==> src/rtl/adder_pkg.sv <==
// Shared types for the adder result buffer: result word layout and
// occupancy state encoding.
package adder_pkg;

    localparam int ADDER_W = 4;
    localparam int RES_W   = ADDER_W + 1;

    typedef struct packed {
        logic               ovf;
        logic [ADDER_W-1:0] sum;
    } result_t;

    typedef enum logic [1:0] {
        BUF_EMPTY   = 2'b00,
        BUF_PARTIAL = 2'b01,
        BUF_FULL    = 2'b10
    } buf_state_t;

endpackage

==> src/rtl/result_buf_mem.sv <==
// Result storage: DEPTH x RES_W register array, one synchronous write port
// and one asynchronous read port. No reset; contents are qualified by the
// occupancy logic in adder_result_buf.
module result_buf_mem
    import adder_pkg::*;
#(
    parameter int DEPTH = 4
) (
    input  logic                     Clk,
    input  logic                     wr_en,
    input  logic [$clog2(DEPTH)-1:0] wr_addr,
    input  result_t                  wr_data,
    input  logic [$clog2(DEPTH)-1:0] rd_addr,
    output result_t                  rd_data
);

    result_t mem [DEPTH];

    // Write port: one entry per edge when enabled.
    always_ff @(posedge Clk) begin
        if (wr_en) begin
            mem[wr_addr] <= wr_data;
        end
    end

    assign rd_data = mem[rd_addr];

endmodule

==> src/rtl/adder_result_buf.sv <==
// Circular buffer capturing registered adder results ({Overflow,Sum}) one
// cycle after the adder's enable, with valid/ready drain, sticky drop flag
// and an optional overflow-result counter.
// Build option: define ADDER_RESULT_BUF_OVF_CNT_EN to build the Ovf_Count
// counter; otherwise Ovf_Count is tied to zero.
//
// state       | meaning
// BUF_EMPTY   | no entries stored, Out_Valid low
// BUF_PARTIAL | 1..DEPTH-1 entries stored
// BUF_FULL    | DEPTH entries stored, a push needs a same-edge pop
module adder_result_buf
    import adder_pkg::*;
#(
    parameter int DEPTH     = 4,
    parameter int OVF_CNT_W = 8
) (
    input  logic                   Clk,
    input  logic                   Rst_n,
    input  logic                   En,
    input  logic [ADDER_W-1:0]     Sum,
    input  logic                   Overflow,
    output logic [RES_W-1:0]       Out_Data,
    output logic                   Out_Valid,
    input  logic                   Out_Ready,
    output logic [$clog2(DEPTH):0] Count,
    output logic                   Full,
    output logic                   Empty,
    output logic                   Drop,
    output logic [OVF_CNT_W-1:0]   Ovf_Count
);

    localparam int AW = $clog2(DEPTH);
    localparam int CW = AW + 1;

    logic          en_d;
    logic [AW-1:0] wr_ptr;
    logic [AW-1:0] rd_ptr;
    logic [CW-1:0] count_q;
    logic [CW-1:0] count_nxt;
    buf_state_t    state_q;
    buf_state_t    state_nxt;
    logic          drop_q;
    logic          push;
    logic          pop;
    logic          wr_accept;
    logic          state_bad;
    result_t       wr_data;
    result_t       rd_data;

    function automatic logic [AW-1:0] ptr_inc(input logic [AW-1:0] p);
        return (p == AW'(DEPTH - 1)) ? '0 : p + AW'(1);
    endfunction

    assign wr_data = {Overflow, Sum};

    // Decode flags from state and work out this edge's push/pop and next occupancy.
    always_comb begin
        Out_Valid = (state_q == BUF_PARTIAL) || (state_q == BUF_FULL);
        Full      = (state_q == BUF_FULL);
        Empty     = !Out_Valid;
        state_bad = !((state_q == BUF_EMPTY) || Out_Valid);
        push      = en_d;
        pop       = Out_Valid && Out_Ready;
        // When full, a push only lands if the head leaves on the same edge.
        wr_accept = push && (!Full || pop);
        count_nxt = count_q + CW'(wr_accept) - CW'(pop);
        if (state_bad || (count_nxt == '0)) begin
            state_nxt = BUF_EMPTY;
        end else if (count_nxt == CW'(DEPTH)) begin
            state_nxt = BUF_FULL;
        end else begin
            state_nxt = BUF_PARTIAL;
        end
        Out_Data = Out_Valid ? rd_data : '0;
    end

    // Pointers, occupancy, state and sticky drop flag.
    always_ff @(posedge Clk) begin
        if (!Rst_n) begin
            en_d    <= 1'b0;
            wr_ptr  <= '0;
            rd_ptr  <= '0;
            count_q <= '0;
            state_q <= BUF_EMPTY;
            drop_q  <= 1'b0;
        end else begin
            en_d    <= En;
            state_q <= state_nxt;
            if (state_bad) begin
                wr_ptr  <= '0;
                rd_ptr  <= '0;
                count_q <= '0;
            end else begin
                if (wr_accept) begin
                    wr_ptr <= ptr_inc(wr_ptr);
                end
                if (pop) begin
                    rd_ptr <= ptr_inc(rd_ptr);
                end
                count_q <= count_nxt;
            end
            if (push && !wr_accept) begin
                drop_q <= 1'b1;
            end
        end
    end

    assign Count = count_q;
    assign Drop  = drop_q;

    result_buf_mem #(
        .DEPTH (DEPTH)
    ) u_mem (
        .Clk     (Clk),
        .wr_en   (wr_accept && !state_bad),
        .wr_addr (wr_ptr),
        .wr_data (wr_data),
        .rd_addr (rd_ptr),
        .rd_data (rd_data)
    );

`ifdef ADDER_RESULT_BUF_OVF_CNT_EN
    logic [OVF_CNT_W-1:0] ovf_cnt_q;

    // Count accepted results with Overflow set, saturating at all-ones.
    always_ff @(posedge Clk) begin
        if (!Rst_n) begin
            ovf_cnt_q <= '0;
        end else if (wr_accept && !state_bad && Overflow && (ovf_cnt_q != '1)) begin
            ovf_cnt_q <= ovf_cnt_q + OVF_CNT_W'(1);
        end
    end

    assign Ovf_Count = ovf_cnt_q;
`else
    assign Ovf_Count = '0;
`endif

endmodule

==> config.mk <==
export PLATFORM = ihp-sg13g2
export DESIGN_NAME = adder_result_buf
export DESIGN_NICKNAME = d
export VERILOG_FILES = /design/src/rtl/adder_pkg.sv /design/src/rtl/result_buf_mem.sv /design/src/rtl/adder_result_buf.sv
export SDC_FILE = /design/constraint.sdc
export NUM_CORES = 1
export LEC_CHECK = 0
export ABC_CLOCK_PERIOD_IN_PS = 1770
export BUFFER_PORTS_ARGS = -buffer_cell sg13g2_buf_4
export CORE_UTILIZATION = 35
export CTS_BUF_LIST = sg13g2_buf_4 sg13g2_buf_8
export DETAILED_ROUTE_END_ITERATION = 8
export GPL_TIMING_DRIVEN = 0
export SYNTH_ARGS = -nofsm -noshare
export SYNTH_HDL_FRONTEND = slang
export SYNTH_HIERARCHICAL = 1
export SYNTH_SLANG_ARGS = --single-unit
==> constraint.sdc <==
create_clock -name Clk -period 1.77 [get_ports Clk]
set_clock_uncertainty 0.1 [all_clocks]
set_input_delay 0.177 -clock Clk [delete_from_list [all_inputs] [get_ports Clk]]
set_output_delay 0.177 -clock Clk [all_outputs]
set_load 0.03 [all_outputs]
=== After elaboration in Yosys (flattened, before gate mapping) ===
Memory sizes are Yosys's and may differ from the RTL's. A register that Yosys moved wholly into a read port is not among the register bits.
Index checks and enable logic that the tools add are counted.

* Register bits: 11
* Word-level logic and storage cells: 41
* Output and inout bits: 20
* Bits in writable memories: 20
* Memories: 1

{| class="wikitable"
|+ Memory list
! name !! depth !! width !! rd ports !! clocked after memory_dff !! write ports !! line !! source
|-
| u_mem.mem || 4 || 5 || 1 || 1 || 1 || result_buf_mem.sv:17 || <nowiki>result_t mem [DEPTH];</nowiki>
|}

* Mux-type cells: 8
* $add $sub $neg: 4
* Bitwise logic cells: 1
* Eq/ne operators: 5
* Reductions and logical operators: 16

{| class="wikitable"
|+ Operators with widths
! kind !! number
|-
| 2-bit two-way mux || 5
|-
| 2-bit == test, second input constant || 3
|-
| 5-bit two-way mux || 1
|-
| 2-bit by 1-bit adder with 2-bit output, second input constant || 2
|-
| 1-bit logical AND || 4
|-
| 1-bit logical NOT || 4
|-
| 1-bit logical OR || 4
|-
| 3-bit by 1-bit adder with 3-bit output || 1
|-
| 3-bit == test, second input constant || 1
|-
| 3-bit logical NOT || 1
|-
| 3-bit by 1-bit subtractor with 3-bit output || 1
|-
| 2-bit by 1-bit == test with 1-bit output, second input constant || 1
|-
| 2-bit logical NOT || 1
|-
| 1-bit two-way mux || 2
|-
| 2-bit AND reduction || 1
|-
| 2-bit OR reduction || 1
|-
| 1-bit NOT || 1
|}

=== Logic depth before layout (Yosys ltp) ===
Gate-level depths: netlist (run 1).

* Depth in word-level cells: 10
* Gate-level depth with buffers: 6
* Mapped depth without buffers: 5

=== By module ===
Netlist (run 1), hierarchy kept.

{| class="wikitable"
|+ Modules (own cells, without submodules)
! module !! cells an instance !! times used !! area each (um2)
|-
| result_buf_mem || 55 || 1 || 1,636.6
|-
| adder_result_buf || 98 || 1 || 1,411.6
|}

=== Worst setup path after synthesis (run 1) ===
Ideal clock, no wire load.

* Path type: register to register
* Start point: register state_q[0]
* End point: register state_q[1]
* Data required time: 1.553 ns
* Slack: 0.549 ns
* Buffers on the path: 1
* Cell stages (with the launch flop): 7
* Arrival: 1.004 ns
* Path through: dfrbpq_1 buf_8 xor2_1 nand3_1 nand4_1 o21ai_1 and2_1

* Cells in the longest elaborated chain, start to end: 10

{| class="wikitable"
|+ RTL lines
! item !! line !! source
|-
| from (decl) || adder_result_buf.sv:40 || <nowiki>buf_state_t state_q;</nowiki>
|-
| from (signal assigned) || adder_result_buf.sv:88 || <nowiki>state_q <= state_nxt;</nowiki>
|-
| 2-bit by 1-bit == test with 1-bit output or 2-bit == test (tied branches) || adder_result_buf.sv:58 || <nowiki>Out_Valid = (state_q == BUF_PARTIAL) || (state_q == BUF_FULL);</nowiki>
|-
| 1-bit logical OR (*) || adder_result_buf.sv:58 ||
|-
| via Out_Valid || adder_result_buf.sv:23 || <nowiki>output logic Out_Valid,</nowiki>
|-
| 1-bit logical AND || adder_result_buf.sv:63 || <nowiki>pop = Out_Valid && Out_Ready;</nowiki>
|-
| 1-bit logical OR || adder_result_buf.sv:65 || <nowiki>wr_accept = push && (!Full || pop);</nowiki>
|-
| 1-bit logical AND || adder_result_buf.sv:65 ||
|-
| 3-bit by 1-bit adder with 3-bit output || adder_result_buf.sv:66 || <nowiki>count_nxt = count_q + CW'(wr_accept) - CW'(pop);</nowiki>
|-
| 3-bit by 1-bit subtractor with 3-bit output || adder_result_buf.sv:66 ||
|-
| 3-bit logical NOT || adder_result_buf.sv:67 || <nowiki>if (state_bad || (count_nxt == '0)) begin</nowiki>
|-
| 1-bit logical OR || adder_result_buf.sv:67 ||
|-
| 2-bit OR reduction (no source line) || -- ||
|}

The timed path passes the listed nets; every way through them passes the cells marked *.
A chain may end at the register's enable or synchronous reset.

=== Worst setup path after layout (run 1) ===
* Start point: register state_q[0]
* End point: output Out_Data[4]

* Cells in the longest elaborated chain, start to end: 3

{| class="wikitable"
|+ RTL lines
! item !! line !! source
|-
| 2-bit by 1-bit == test with 1-bit output or 2-bit == test (tied branches) || adder_result_buf.sv:58 ||
|-
| 1-bit logical OR (*) || adder_result_buf.sv:58 ||
|-
| 5-bit two-way mux (*) || adder_result_buf.sv:74 || <nowiki>Out_Data = Out_Valid ? rd_data : '0;</nowiki>
|-
| to (decl) || adder_result_buf.sv:22 || <nowiki>output logic [RES_W-1:0] Out_Data,</nowiki>
|}

Mark *: on every way between the ends. The rest lies on a longest branch, timed or not.

==> impl_metrics.yaml, run 1 <==
status:
  status: "complete, no violations"
pwr:
  p_per_area_nw_per_um2: 683
  power.total_uw: 2590
  peakVddDrop_v: 0.00436
  power_leakage_uw: 0.308
routing:
  drtIter0Drc: 39
  vias_per_cell: 4.97
  routed_wl_um: 4630
  vias: 1124
  wl_per_cell_um: 20.5
  first_pass_iters: 4
  final_antenna_net_count: 0
  drc: 0
sta:
  fin_crit_sh: 0.893
  max-slew-margin-rel: 0.884
  hold_violations: 0
  drv_fanout: 0
  tns_ns: 0
  worst_slew_pin_slew_ns: 0.292
  drv_slew: 0
  setup_viol: 0
  fmax_mhz: 632
  period_minus_slack_ns: 1.58
  grt_setup_unrepaired: "no"
critical_path:
  reg2reg_depth: 7
  critPathKind: "register to output pin"
  rr_endpoint: "u_mem/mem[2][3]"
  critPathCaptureType: "output pin"
  worstPathRequired_ns: 1.49
  start_kind: "register"
  crit_fanout: 8
  reg2reg_from: "en_d"
  worstPathArrival_ns: 1.30
  ff2ff_setup_slack_ns: 0.27
logic_synthesis:
  synth_cells: 153
  seq_area_frac_synth: 0.498
  ys_warn_count: 4
  synth_area_um2: 3050
  yosys-top-cells-area: "dfrbpq_1 50%, mux2_1 14%, mux4_1 6.3%, nor2_1 2.9%, xor2_1 2.9%"
  synth_cell_type_count: 30
  yosysTopAreaCell: "dfrbpq_1"
  yosysTopAreaCellShare: 0.498
  synth.avg_cell_area_um2: 19.9
  ys_seq_elements: 31
finish:
  final_util: 0.452
  layout.nets: 236
  mostFrequentLayoutCells: "31 x dfrbpq_1, 31 x tiehi, 29 x buf_4, 23 x mux2_1, 14 x buf_1"
  area_growth_pct: 24.6
  fill_cells: 509
  antenna_cells: 0
  drive_above_1_share: 0.181
  final_area_um2: 3800
clocking:
  tritoncts: "done"
  numCtsBuffers: 9
  htree_levels: 3
  cts_setup_buffers: 0
  clock_latency_ns: 0.22
  clock-sinks: 31
  root_buffer: "buf_4"
  clk_pin_slew_ns: 0.04
  clk_path_buf_depth: 2
floorplanning:
  initial_core_util: 0.363
  die_x_um: 128
  dieArea_um2: 16500
  ioPinCount: 29
  chipHeight_um: 128
  rows: 24
  tap_cells: 0
  fp.coreArea_um2: 8400
placed_design:
  gp_congestion: 0.453
  post_dp_cell_area_um2: 3630
  io_buffers: 19
  dp_hpwl_um: 3460
worst_hold_path:
  min_path_cells: 2
  hp-class: "primary input to register"
  min_to: "u_mem/mem[2][4]"
  hold_start: "Overflow"
global_route:
  overflow: 0
  grt_pass1_vias: 1147
  grt_pass1_wl_um: 7110
  grt_usage: 0.0416
  grt_start_max_net_pins: 9
  antenna_found_initial: 0
run:
  cap_violations: 0
area by class of cell:
cell class | instances | area, um^2 | share of cell area
Timing Repair Buffer | 27 | 352 | 0.0927
Inverter | 4 | 29.0 | 0.00764
Clock inverter | 1 | 5.44 | 0.00143
Multi-Input combinational cell | 98 | 1290 | 0.340
Tie cell | 39 | 283 | 0.0745
Clock buffer | 9 | 131 | 0.0344
Buffer | 17 | 189 | 0.0497
Sequential cell | 31 | 1520 | 0.400
worst max path at each step:
stage | from | to | depth (start not counted)
CTS | state_q[0] | Out_Data[4] | 6
floorplan | state_q[0] | state_q[1] | 6
global placement | en_d | u_mem/mem[2][3] | 6
global route | state_q[0] | Out_Data[4] | 6
detailed placement | en_d | u_mem/mem[2][3] | 7
finish | state_q[0] | Out_Data[4] | 6
power by group:
| group | internal (uW) | switching (uW) | total [uW] |
|---|---|---|---|
| Sequential | 1230 | 73.9 | 1310 |
| Combinational | 503 | 439 | 941 |
| Clock | 187 | 160 | 347 |
routing by layer:
| layer | vias up | wire, um | global-route usage |
|---|---|---|---|
| Metal3 | 4 | 1980 | 0.0633 |
| Metal4 | 0 | 19 | 0 |
| Metal2 | 473 | 2630 | 0.108 |
| Metal1 | 647 | - | - |
| Metal5 | - | 0 | 0 |
per-stage QoR:
stage	instances	setup slack [ns]	hold slack [ns]
6_report	226	0.189	0.0591
5_1_grt	226	0.0431	0.0335
4_1_cts	225	0.138	0.00909
3_5_place_dp	214	0.272	0.205
3_3_place_gp	208	0.416	0.200
2_1_floorplan	189	0.549	0.164
worst max-delay path: stages (launching register included):
cell and delay (ns):
dfrbpq_1 0.19, buf_8 0.07, buf_1 0.15, xor2_1 0.21, buf_1 0.21, and2_1 0.14
buf_4 0.11
synth_stat cells:
master / instances
mux4_1: 5
or2_1: 1
nor3_2: 2
a21o_1: 2
buf_2: 5
nand2_1: 8
tiehi: 2
inv_2: 1
a21oi_1: 2
tielo: 1
xor2_1: 6
nand3b_1: 1
o21ai_1: 4
inv_4: 1
a22oi_1: 1
nand4_1: 1
nand3_1: 5
a221oi_1: 2
buf_1: 8
buf_4: 1
nor2_1: 12
xnor2_1: 2
mux2_1: 23
inv_1: 2
and2_1: 9
nor2b_1: 5
nand2b_1: 5
nor3_1: 2
buf_8: 3
dfrbpq_1: 31
repair_timing:
action                    4_1_cts  5_1_grt
hold buffers                    1        1
hold endpoints to repair        1        1
resized for setup               0        0
state kept, by name, indices dropped and copies added (netlist names):
register / count
state_q: 2
rd_ptr: 2
wr_ptr: 2
u_mem/mem: 20
Drop: 1
en_d: 1
Count: 3
kinds of logic (layout without fill, tap and decap cells):
kind of cell | Yosys count | after routing | share of synthesized area
compound gates | 11 | 11 | 0.0393
simple gates | 51 | 51 | 0.146
mux | 28 | 28 | 0.199
buf+inv | 21 | 58 | 0.0714
flops | 31 | 31 | 0.498
xor+xnor | 8 | 8 | 0.0381
other cells | 3 | 39 | 0.00714
Note: power is estimated with default switching activity, not from simulation.
==> inputs of run 2 (changes only) <==
--- a/config.mk
+++ b/config.mk
@@ -5,7 +5,6 @@
 export SDC_FILE = /design/constraint.sdc
 export NUM_CORES = 1
 export LEC_CHECK = 0
-export ABC_CLOCK_PERIOD_IN_PS = 1770
 export BUFFER_PORTS_ARGS = -buffer_cell sg13g2_buf_4
 export CORE_UTILIZATION = 35
 export CTS_BUF_LIST = sg13g2_buf_4 sg13g2_buf_8
@@ -13,5 +12,4 @@
 export GPL_TIMING_DRIVEN = 0
 export SYNTH_ARGS = -nofsm -noshare
 export SYNTH_HDL_FRONTEND = slang
-export SYNTH_HIERARCHICAL = 1
 export SYNTH_SLANG_ARGS = --single-unit
==> run 2 against run 1 <==
Effect of this change: sequential share of layout area rose by 0.66 points; setup slack gained 0.049 ns; largest cell class unchanged; wire length grew 6.5%; fmax is 3.2% higher; largest power group unchanged; critical path type unchanged; core utilization is 1.4 points higher.
==> impl_metrics.yaml, run 2 <==
global_route:
  grtUsagemetal4: 0
  grt_start_max_net_pins: 9
  grt_usage: 0.0452
  grtUsagemetal2: 0.119
  gr-usage-metal3: 0.0680
  grt_pass1_wl_um: 8160
  grt_pass1_vias: 1300
  gr-max-usage-layer: "Metal2"
  overflow: 0
  antenna_found_initial: 0
pwr:
  switching_share: 0.262
  p_int_uw: 2000
  peakVddDrop_v: 0.00594
  clkPwrFrac: 0.142
  seq_power_share: 0.510
  switchingPower_uw: 712
  power_leakage_uw: 0.307
  p_comb_frac: 0.348
  p_per_area_nw_per_um2: 683
placed_design:
  dp_hpwl_um: 3680
  gp_congestion: 0.481
  pre_cts_slack_ns: 0.219
  post_dp_cell_area_um2: 3740
  io_buffers: 19
  dp.cells: 218
finish:
  antenna_cells: 0
  drive_above_1_share: 0.172
  layout.cells.non_filler: 239
  largest_reg_flops: 20
  area_growth_pct: 26.6
  mostFrequentLayoutCells: "33 x dfrbpq_1, 33 x tiehi, 30 x buf_4, 22 x mux2_1, 17 x buf_1"
  fill_cells: 508
  layout.nets: 243
  regMostFlops: "u_mem.mem"
  final_area_um2: 3980
clocking:
  clk_pin_slew_ns: 0.04
  clock_latency_ns: 0.22
  clock-sinks: 33
  numCtsBuffers: 9
  root_buffer: "buf_4"
  clk_path_buf_depth: 2
  tritoncts: "done"
  htree_levels: 3
logic_synthesis:
  synth.most_common_cell: "dfrbpq_1"
  synth_top_flop_cell: "dfrbpq_1"
  yosys-top-cells-count: "33 x dfrbpq_1, 22 x mux2_1, 13 x nor2_1"
  yosysTopAreaCell: "dfrbpq_1"
  synth_cells: 154
  yosysTopAreaCellShare: 0.515
  ys_warn_count: 1
  synth_cell_type_count: 31
  synth.avg_cell_area_um2: 20.4
  ys_seq_elements: 33
  synth_area_um2: 3140
  seq_area_frac_synth: 0.515
  yosys-top-cells-area: "dfrbpq_1 51%, mux2_1 13%, mux4_1 6.1%, and2_1 3.2%, nor2_1 3.0%"
sta:
  period_minus_slack_ns: 1.53
  grt_setup_unrepaired: "no"
  drv_fanout: 0
  setup_slack_ns: 0.238
  hold_violations: 0
  tns_ns: 0
  drv_slew: 0
  whs_ns: 0.0576
  fmax_mhz: 653
  setup_viol: 0
  fin_crit_sh: 0.866
  max-slew-margin-rel: 0.893
  worst_slew_pin_slew_ns: 0.267
routing:
  final_antenna_net_count: 0
  drtIter0Drc: 50
  drc: 0
  metal3_length_um: 2170
  wl_metal4_um: 69
  wl_metal2_um: 2690
  vias: 1183
  wl_per_cell_um: 20.6
  routed_wl_um: 4930
  first_pass_iters: 4
  vias_per_cell: 4.95
floorplanning:
  rows: 24
  die_x_um: 130
  chipHeight_um: 130
  initial_core_util: 0.368
  ioPinCount: 29
  fp.coreArea_um2: 8530
  tap_cells: 0
  dieArea_um2: 16800
critical_path:
  cpMaxStageDelayCell: "dfrbpq_1"
  critPathCaptureType: "output pin"
  crit_fanout: 8
  crit_chain: "buf_8 > buf_1 > xor2_1 > buf_2 > and2_1 > buf_4"
  start_kind: "register"
  worstPathRequired_ns: 1.49
  rr_endpoint: "u_mem.mem[0][3]"
  worstPathArrival_ns: 1.26
  reg2reg_from: "en_d"
  reg2reg_depth: 7
  cp_slowest_stage_delay_ns: 0.21
  critPathKind: "register to output pin"
  ff2ff_setup_slack_ns: 0.39
run:
  cap_violations: 0
worst_hold_path:
  min_to: "u_mem.mem[2][2]"
  hp-class: "primary input to register"
  hold_start: "Sum[2]"
  min_path_cells: 2
status:
  status: "complete, no violations"
[run 2: cell type report]
type / instances / area (um^2) / share of cell area
inverters: 2 / 12.7 / 0.00319
repair buffers: 30 / 385 / 0.0967
plain buffers: 16 / 181 / 0.0456
multi-input cells: 101 / 1320 / 0.331
tie cells: 41 / 298 / 0.0748
flip-flops and latches: 33 / 1620 / 0.406
clock inverters: 7 / 38.1 / 0.00958
clock buffers: 9 / 131 / 0.0328
[run 2: cell families (layout without fill, tap and decap cells)]
group / count (synthesis) / count (layout) / share of synthesized area
and+or+nand+nor: 54 / 54 / 0.148
DFF: 33 / 33 / 0.515
muxes: 28 / 28 / 0.194
buffers and inverters: 18 / 64 / 0.0618
AOI/OAI and AO/OA: 11 / 11 / 0.0393
xor gates and xnor gates: 8 / 8 / 0.0370
other: 2 / 41 / 0.00462
[run 2: what timing repair did]
| action | 4_1_cts | 5_1_grt |
|---|---|---|
| endpoints found under the setup margin | 2 | 5 |
| gates cloned | 0 | 0 |
| setup buffers | 0 | 2 |
| hold buffers | 2 | 1 |
| resized for setup | 0 | 1 |
| endpoints found under the hold margin | 1 | 1 |
| pin swaps | 1 | 0 |
[run 2: worst max path at each step]
stage | slack (ns) | start | endpoint
global route | 0.11 | state_q[1] | Out_Data[1]
CTS | 0.00002 | state_q[1] | Out_Data[1]
floorplan | 0.52 | state_q[1] | register
detailed placement | 0.22 | state_q[1] | state_q[0]
finish | 0.24 | state_q[1] | Out_Data[3]
global placement | 0.45 | state_q[1] | state_q[1]
[run 2: stage by stage]
step	total power (uW)	utilization
floorplan	2020	-
global placement	2300	0.433
detailed placement	2330	0.439
CTS	2730	0.462
global route	2870	0.466
finish	2720	0.466
[run 2: metal layers]
metal   part of all wire  vias to the layer above
Metal1                 -                      671
Metal2              0.55                      500
Metal3              0.44                       12
Metal4             0.014                        0
Metal5                 0                        -
[run 2: power groups by stage]
stage	registers, uW	clock network [uW]	logic (uW)
3_3_place_gp	1400	0	905
5_1_grt	1400	430	1040
3_5_place_dp	1400	0	934
4_1_cts	1390	396	941
2_1_floorplan	1390	0	627
6_report	1390	384	945
[run 2: critical path: cells and delay by family (launching register included)]
family | cells | cell delay (ns)
XOR/XNOR | 1 | 0.18
buffers and inverters | 4 | 0.53
flip-flops | 1 | 0.21
AND/OR/NAND/NOR | 1 | 0.12
